==> src/rtl/butterfly_pipe.sv <==
// Pipelined radix-2 DIT butterfly: a_o = a + W*b, b_o = a - W*b.
// Three register stages (capture / rotate / add-scale-saturate) behind a single
// global stall, with per-beat inverse and divide-by-2 modes and a sticky
// saturation event counter.
module butterfly_pipe #(
    parameter int DATA_WIDTH    = 16,
    parameter int FRAC_BITS     = 15,
    parameter int TWID_WIDTH    = FRAC_BITS + 2,
    parameter int SAT_CNT_WIDTH = 16
) (
    input  logic                           clk_i,
    input  logic                           rst_ni,
    input  logic                           in_valid_i,
    output logic                           in_ready_o,
    input  logic [1:0][TWID_WIDTH-1:0]     twid_i,
    input  logic [1:0][DATA_WIDTH-1:0]     a_i,
    input  logic [1:0][DATA_WIDTH-1:0]     b_i,
    input  logic                           inv_i,
    input  logic                           scale_i,
    output logic                           out_valid_o,
    input  logic                           out_ready_i,
    output logic [1:0][DATA_WIDTH-1:0]     a_o,
    output logic [1:0][DATA_WIDTH-1:0]     b_o,
    output logic                           sat_o,
    output logic [SAT_CNT_WIDTH-1:0]       sat_cnt_o,
    input  logic                           sat_clr_i
);
    localparam int STAGES = 3;
    localparam int WE_W   = TWID_WIDTH + 1;              // negated twiddle never overflows
    localparam int PROD_W = DATA_WIDTH + TWID_WIDTH;
    localparam int SUM_W  = PROD_W + 1;                  // sum of two products
    localparam int ROT_W  = DATA_WIDTH + 2;              // rounded rotated b
    localparam int ADD_W  = DATA_WIDTH + 3;              // a +/- b_rot headroom

    localparam logic signed [SUM_W-1:0] RND     = SUM_W'(64'sd1 <<< (FRAC_BITS - 1));
    localparam logic signed [ADD_W-1:0] ADD_ONE = ADD_W'(1);
    localparam logic signed [ADD_W-1:0] SAT_MAX = ADD_W'((64'sd1 <<< (DATA_WIDTH - 1)) - 64'sd1);
    localparam logic signed [ADD_W-1:0] SAT_MIN = ~SAT_MAX;

    // Stage valid bits; vld_q[STAGES] is the output beat.
    logic [STAGES:1] vld_q;
    logic            advance;

    // S1: captured operands and mode bits
    logic [1:0][TWID_WIDTH-1:0] twid_s1_q;
    logic [1:0][DATA_WIDTH-1:0] a_s1_q, b_s1_q;
    logic                       inv_s1_q, scale_s1_q;

    // S2: rotated b plus pass-through a
    logic [1:0][DATA_WIDTH-1:0] a_s2_q;
    logic [1:0][ROT_W-1:0]      rot_s2_q, rot_d;
    logic                       scale_s2_q;

    // S3: final results
    logic [1:0][DATA_WIDTH-1:0] a_s3_q, b_s3_q, a_d, b_d;
    logic                       sat_s3_q, sat_d;
    logic [1:0]                 clip_p, clip_m;

    logic [SAT_CNT_WIDTH-1:0]   sat_cnt_q, sat_cnt_d;

    // Optional halve (round half up), then clip to the output range.
    // Returns {clipped, value}.
    function automatic logic [DATA_WIDTH:0] scale_sat(input logic signed [ADD_W-1:0] v,
                                                      input logic                    sc);
        logic signed [ADD_W-1:0] s;
        s = sc ? ((v + ADD_ONE) >>> 1) : v;
        if (s > SAT_MAX)      return {1'b1, SAT_MAX[DATA_WIDTH-1:0]};
        else if (s < SAT_MIN) return {1'b1, SAT_MIN[DATA_WIDTH-1:0]};
        return {1'b0, s[DATA_WIDTH-1:0]};
    endfunction

    assign advance     = out_ready_i || !vld_q[STAGES];
    assign in_ready_o  = advance;
    assign out_valid_o = vld_q[STAGES];
    assign a_o         = a_s3_q;
    assign b_o         = b_s3_q;
    assign sat_o       = sat_s3_q;
    assign sat_cnt_o   = sat_cnt_q;

    // Complex rotation b*W (or b*conj(W)) with round-half-up back to Q.FRAC_BITS
    always_comb begin
        logic signed [WE_W-1:0]  wi_eff;
        logic signed [SUM_W-1:0] br_x, bi_x, wr_x, wi_x, re_sum, im_sum;
        wi_eff = WE_W'($signed(twid_s1_q[1]));
        if (inv_s1_q) wi_eff = -wi_eff;
        br_x   = SUM_W'($signed(b_s1_q[0]));
        bi_x   = SUM_W'($signed(b_s1_q[1]));
        wr_x   = SUM_W'($signed(twid_s1_q[0]));
        wi_x   = SUM_W'(wi_eff);
        re_sum = br_x * wr_x - bi_x * wi_x;
        im_sum = br_x * wi_x + bi_x * wr_x;
        rot_d[0] = ROT_W'((re_sum + RND) >>> FRAC_BITS);
        rot_d[1] = ROT_W'((im_sum + RND) >>> FRAC_BITS);
    end

    // Per-component add/sub, scale and saturate
    for (genvar k = 0; k < 2; k++) begin : g_cmp
        logic signed [ADD_W-1:0] a_x, r_x;
        assign a_x = ADD_W'($signed(a_s2_q[k]));
        assign r_x = ADD_W'($signed(rot_s2_q[k]));
        assign {clip_p[k], a_d[k]} = scale_sat(a_x + r_x, scale_s2_q);
        assign {clip_m[k], b_d[k]} = scale_sat(a_x - r_x, scale_s2_q);
    end

    assign sat_d = (|clip_p) | (|clip_m);

    // Pipeline registers: every stage moves together when the output is free
    always_ff @(posedge clk_i) begin
        if (!rst_ni) begin
            vld_q      <= '0;
            twid_s1_q  <= '0;
            a_s1_q     <= '0;
            b_s1_q     <= '0;
            inv_s1_q   <= 1'b0;
            scale_s1_q <= 1'b0;
            a_s2_q     <= '0;
            rot_s2_q   <= '0;
            scale_s2_q <= 1'b0;
            a_s3_q     <= '0;
            b_s3_q     <= '0;
            sat_s3_q   <= 1'b0;
        end else if (advance) begin
            vld_q      <= {vld_q[STAGES-1:1], in_valid_i};
            twid_s1_q  <= twid_i;
            a_s1_q     <= a_i;
            b_s1_q     <= b_i;
            inv_s1_q   <= inv_i;
            scale_s1_q <= scale_i;
            a_s2_q     <= a_s1_q;
            rot_s2_q   <= rot_d;
            scale_s2_q <= scale_s1_q;
            a_s3_q     <= a_d;
            b_s3_q     <= b_d;
            sat_s3_q   <= sat_d;
        end
    end

    // Saturation counter next state: clear wins, holds at all-ones
    always_comb begin
        sat_cnt_d = sat_cnt_q;
        if (sat_clr_i)
            sat_cnt_d = '0;
        else if (out_valid_o && out_ready_i && sat_s3_q && !(&sat_cnt_q))
            sat_cnt_d = sat_cnt_q + 1'b1;
    end

    // Saturation counter register
    always_ff @(posedge clk_i) begin
        if (!rst_ni) sat_cnt_q <= '0;
        else         sat_cnt_q <= sat_cnt_d;
    end

endmodule

==> config.mk <==
export PLATFORM = ihp-sg13g2
export DESIGN_NAME = butterfly_pipe
export DESIGN_NICKNAME = d
export VERILOG_FILES = /design/src/rtl/butterfly_pipe.sv
export SDC_FILE = /design/constraint.sdc
export NUM_CORES = 2
export LEC_CHECK = 0
export ABC_AREA = 1
export ABC_CLOCK_PERIOD_IN_PS = 7300
export BUFFER_PORTS_ARGS = -buffer_cell sg13g2_buf_4
export CORE_AREA = 20 20 600 603
export DETAILED_ROUTE_END_ITERATION = 8
export DIE_AREA = 0 0 620 623
export PLACE_DENSITY = 0.52
export SYNTH_ARGS = -nofsm -noshare
export SYNTH_HDL_FRONTEND = slang
export SYNTH_SLANG_ARGS = --single-unit
==> constraint.sdc <==
create_clock -name clk_i -period 7.3 [get_ports clk_i]
set_clock_uncertainty 0.1 [all_clocks]
set_input_delay 0.73 -clock clk_i [delete_from_list [all_inputs] [get_ports clk_i]]
set_output_delay 0.73 -clock clk_i [all_outputs]
set_load 0.1 [all_outputs]
# Word-level counts from Yosys, hierarchy flattened
# Cells that the tools add are included.
[word_totals]
output_inout_bits = 83
in_bits = 105
wordCells = 83
regBits = 253
[op_classes]
reduce_logical = 10
muxes = 25
n_lt_le_gt_ge = 8
addsub = 14
bitwise = 2
n_mul = 4
[op_table]
columns = ["operator", "count"]
rows = [
  ["2-to-1 mux 17 bit", 12],
  ["adder 19 x 2 -> 19 bit, second input constant", 4],
  ["greater-than comparator 19 x 16 -> 1 bit, second input constant", 4],
  ["less-than comparator 19 x 16 -> 1 bit, second input constant", 4],
  ["2-to-1 mux 19 bit", 4],
  ["adder 33 x 16 -> 33 bit, second input constant", 2],
  ["multiplier 16 x 17 -> 33 bit", 2],
  ["multiplier 16 x 18 -> 33 bit", 2],
  ["adder 16 x 18 -> 19 bit", 2],
  ["subtractor 16 x 18 -> 19 bit", 2],
  ["adder 33 bit", 1],
  ["subtractor 33 bit", 1],
  ["2-to-1 mux 18 bit", 1],
  ["negation 17 -> 18 bit", 1],
  ["adder 16 x 1 -> 16 bit, second input constant", 1],
  ["AND reduction 16 bit", 1],
  ["2-to-1 mux 1 bit", 8],
  ["OR reduction 2 bit", 3],
  ["logical AND 1 bit", 3],
  ["logical NOT 1 bit", 2],
  ["logical OR 1 bit", 1],
  ["inverter 1 bit", 1],
  ["bitwise OR 1 bit", 1],
]

# Depth between registers and ports, before layout
[depth]
ltp_word = 9
depth_mapped = 72
depth_no_buf = 67

# Least setup slack after synthesis
# Ideal clock, no wire load.
[synth_timing]
kind = "register to register"
start = "reg twid_s1_q[17] (netlist name)"
end = "reg rot_s2_q (netlist bit g_cmp[1].r_x[17])"
path_slack_ps = 2487
path_buffers = 4
path_stages_with_launch = 49
required_ps = 7076
setup_time_ps = 124
period_less_slack_ps = 4813
arrival_ps = 4589
path_cell_list = "dfrbpq_1 > buf_16 > nor2_2 > nand4_1 > buf_4 > nor3_2 > nand4_1 > nand2_1 > xnor2_1 > buf_8 > buf_2 > nand2_1 > xor2_1 > xor2_1 > xor2_1 > xor2_1 > xor2_1 > xnor2_1 > [... 13 more ...] > nand3_1 > nand2_2 > nand3_1 > nand2_2 > nand2_2 > nand2_2 > nand2_2 > nand2_2 > nand3_1 > nand2_2 > nand2_2 > nand2_2 > nand2_2 > nand2_2 > nand2_2 > nand2_2 > or2_1 > a21oi_1"
[synth_via]
elab_chain_len = 5
[synth_rtl]
columns = ["item", "line_no", "source"]
rows = [
  ["start, declared", "45", "logic [1:0][TWID_WIDTH-1:0] twid_s1_q;"],
  ["start signal, assigned", "124", "twid_s1_q <= twid_i;"],
  ["negation 17 -> 18 bit", "85", "if (inv_s1_q) wi_eff = -wi_eff;"],
  ["2-to-1 mux 18 bit (*)", "85", ""],
  ["multiplier 16 x 18 -> 33 bit (*)", "91", "im_sum = br_x * wi_x + bi_x * wr_x;"],
  ["adder 33 bit (*)", "91", ""],
  ["adder 33 x 16 -> 33 bit (*)", "93", "rot_d[1] = ROT_W'((im_sum + RND) >>> FRAC_BITS);"],
  ["end signal, assigned", "130", "rot_s2_q <= rot_d;"],
  ["end, declared", "51", "logic [1:0][ROT_W-1:0] rot_s2_q, rot_d;"],
]
# Every way passes the cells marked *; elsewhere a longest branch is shown, timed or not.
# A chain may end at the register's enable or synchronous reset.

# Final worst setup path
[layout_timing]
start = "reg twid_s1_q[17] (netlist name)"
end = "reg rot_s2_q (netlist bit g_cmp[0].r_x[17])"
[layout_via]
elab_chain_len = 5
[layout_rtl]
columns = ["item", "line_no", "source"]
rows = [
  ["negation 17 -> 18 bit", "85", ""],
  ["2-to-1 mux 18 bit (*)", "85", ""],
  ["multiplier 16 x 18 -> 33 bit (*)", "90", "re_sum = br_x * wr_x - bi_x * wi_x;"],
  ["subtractor 33 bit (*)", "90", ""],
  ["adder 33 x 16 -> 33 bit (*)", "92", "rot_d[0] = ROT_W'((re_sum + RND) >>> FRAC_BITS);"],
]
# Marks and branches as above.

==> results.cfg <==
[sta]
drv_slew = 0
fin_setup_tns_ns = 0
fmax_mhz = 159.5
setup_violations = 0
period_needed_ns = 6.269
post-route-period-util = 0.8588
tightest_slew_ns = 0.6066
fanout_violations = 0
hold_viol = 0
relSlewSlack = 0.7581
rsz0062_at_grt = false

[logic_synthesis]
seq_area_frac_synth = 0.1124
synth_compound_area_frac = 0.1651
muxShareOfSynthArea = 0.0003290
ys_types = 39
netlist.area_leader.share = 0.1680
ys_ff_latch = 253
yosys.area_share.simple = 0.3065
synth_area_um2 = 110300
synth_comb_area_leader = XOR/XNOR gates
avgSynthCellArea_um2 = 10.69
syn-instance-count = 10320
synth.largest_area_cell = xor2_1
synth_xor_area_frac = 0.3195
synthTopCellsByArea = xor2_1 17%, xnor2_1 15%, dfrbpq_1 11%
synth-main-ff-cell = dfrbpq_1
synth_warnings = 1

[final_layout]
drive_above_1_share = 0.03791
nNetsFinal = 10780
num_antenna_cells = 0
syn_to_final_growth_pct = 4.537
fin_util = 0.3439

[grt]
grt_pass1_wl_um = 427100
grt_max_degree = 9
antenna_found_initial = 0
gr-total-overflow = 0
grt_pass1_vias = 59980
grtUsageTotal = 0.09393

[worst_setup_path]
arrival_ns = 6.35
critPathBufInv = 3
cp_slowest_cell = nand2_1
criticalPathCategory = reg2reg
slowest_delay_ns = 0.37
crit_path_max_fanout = 8
cp_top_family = simple AND/OR/NAND/NOR gates
rr_worst_depth = 46
cp_common_cell = nand2_2
required_ns = 7.38
critical_path_depth = 46
endpoint_kind = register
start_kind = register

[floorplan]
die_w_um = 620
pin_count = 188
die_area_um2 = 386300
n_tap_cell = 0
dieHeight_um = 623
start_util = 0.3290
core_area_um2 = 335300
row_count = 153

[drt]
ant_nets = 0
dr.pass1.iters = 5
drc = 0
routed_wl_um = 290100
viasPerCell = 5.853
drt_iter0_drc = 3137
route.vias.total = 62540
wl_per_cell_um = 27.15

[clock_network]
insertion_delay_ns = 0.31
cts_tree = built
post_cts_resized = 0
cts.clk_slew.worst_paths_ns = 0.03
cts_buffers = 42
cts_setup_buffers = 0
hold_buffers = 0
root_buffer = buf_16
clockBufferDepth = 3
cts_sinks = 253
ctsHtreeMaxLevel = 3

[min_path]
holdPathStages = 2
min_path_type = reg2reg

[place]
portBuffers = 187
place.detailed.hpwl_um = 251300
place_congestion = 0.5151

[status]
run_status = finished clean

[flow_run]
drv_cap = 0
==> registers in the layout, summed over array words and instances (netlist names), 3 cells and up <==
name	flops
a_o	32
a_s2_q	32
b_o	32
b_s1_q	32
twid_s1_q	34
g_cmp.r_x	36
a_s1_q	32
sat_cnt_o	16
vld_q	3
==> layer usage <==
layer,wire [µm],share of wire,track usage,vias to the layer above
Metal4,13130,0.045,0.003135,18
Metal3,132500,0.46,0.1585,1565
Metal1,-,-,-,32880
Metal5,153,0.00053,0,-
Metal2,144300,0.50,0.2196,28070
==> cell usage after synthesis, types with 3 or more instances <==
cell type     n
nor3_1       46
buf_16        5
xnor2_1    1151
inv_4         4
a21oi_1     924
buf_1       423
o21ai_1     613
nand3_1     409
inv_2        19
nor2b_1     288
dfrbpq_1    253
buf_8        19
or2_1        10
xor2_1     1277
and2_1      313
nand2_2     107
a21oi_2       5
nand2_1    1693
inv_1       928
and3_1        8
nand3b_1     22
inv_8         3
nor2_2       14
a21o_1      259
a22oi_1      77
nand2b_2      5
nand2b_1    339
buf_2       123
buf_4        27
nor2_1      913
a221oi_1      5
nand4_1      26
==> cell families (layout without fill, tap and decap cells) <==
family | after synthesis | count (layout)
flip-flops | 253 | 253
other | 1 | 253
XOR/XNOR | 2428 | 2428
AO/OA/AOI/OAI | 1883 | 1883
AND/OR/NAND/NOR | 4200 | 4200
buffers and inverters | 1553 | 1665
multiplexers | 2 | 2
==> path summary, 6_finish.rpt <==
check / start / end / slack, ns
worst max-delay path: twid_s1_q[17]$_SDFFE_PN0P_ / g_cmp[0].r_x[17]$_SDFFE_PN0P_ / 1.03
worst min-delay path: a_s1_q[1]$_SDFFE_PN0P_ / a_s1_q[1]$_SDFFE_PN0P_ / 0.19
worst max register to register: twid_s1_q[17]$_SDFFE_PN0P_ / g_cmp[0].r_x[17]$_SDFFE_PN0P_ / 1.03
worst min register to register: a_s1_q[1]$_SDFFE_PN0P_ / a_s1_q[1]$_SDFFE_PN0P_ / 0.19
==> final cells by class <==
cell class                 instances  area (µm²)
sequential                       253       12390
timing repair buffer             655        6120
tie                              253        1836
clock inverter                     3       16.33
inverter                         956        5356
clock buffer                      51        2292
multi-input combinational       8513       87310
fill                           22960      220000
==> worst register-to-register path: cells and delay by family (launching register included) <==
kind	cells	stage delay [ns]
buffers and inverters	3	0.77
DFF	1	0.26
xor gates and xnor gates	13	2.11
AOI/OAI and AO/OA	2	0.21
and+or+nand+nor	28	2.69
==> stage by stage <==
step                      cells  cell area, µm²  hold WS, ns  setup WS [ns]
after CTS                 10680          115300       0.1815          1.119
after floorplan           10570          112100       0.1675          2.487
after global routing      10680          115300       0.2008         0.4933
after global placement    10630          113000       0.1799          1.241
after detailed placement  10630          113000       0.1832          1.123
final                     10680          115300       0.1876          1.031
==> placed cells by master, fill, tap and decap left out, types with 3 or more instances in the layout <==
master	instances
nand2b_2	5
buf_4	187
xor2_1	1277
tiehi	253
inv_2	19
nor3_1	46
nand2b_1	339
nand2_1	1693
nand4_1	26
inv_4	4
a21o_1	259
nor2_2	14
or2_1	10
buf_1	463
o21ai_1	613
a221oi_1	5
a21oi_1	924
buf_2	5
nor2_1	913
nor2b_1	288
a21oi_2	5
inv_8	3
a22oi_1	77
and2_1	313
and3_1	8
buf_16	50
xnor2_1	1151
nand2_2	107
nand3_1	409
inv_1	931
dfrbpq_1	253
nand3b_1	22
Power is left out: the tool's default activity adds up to more than one toggle a clock period on the data nets, which glitch-free logic cannot reach.
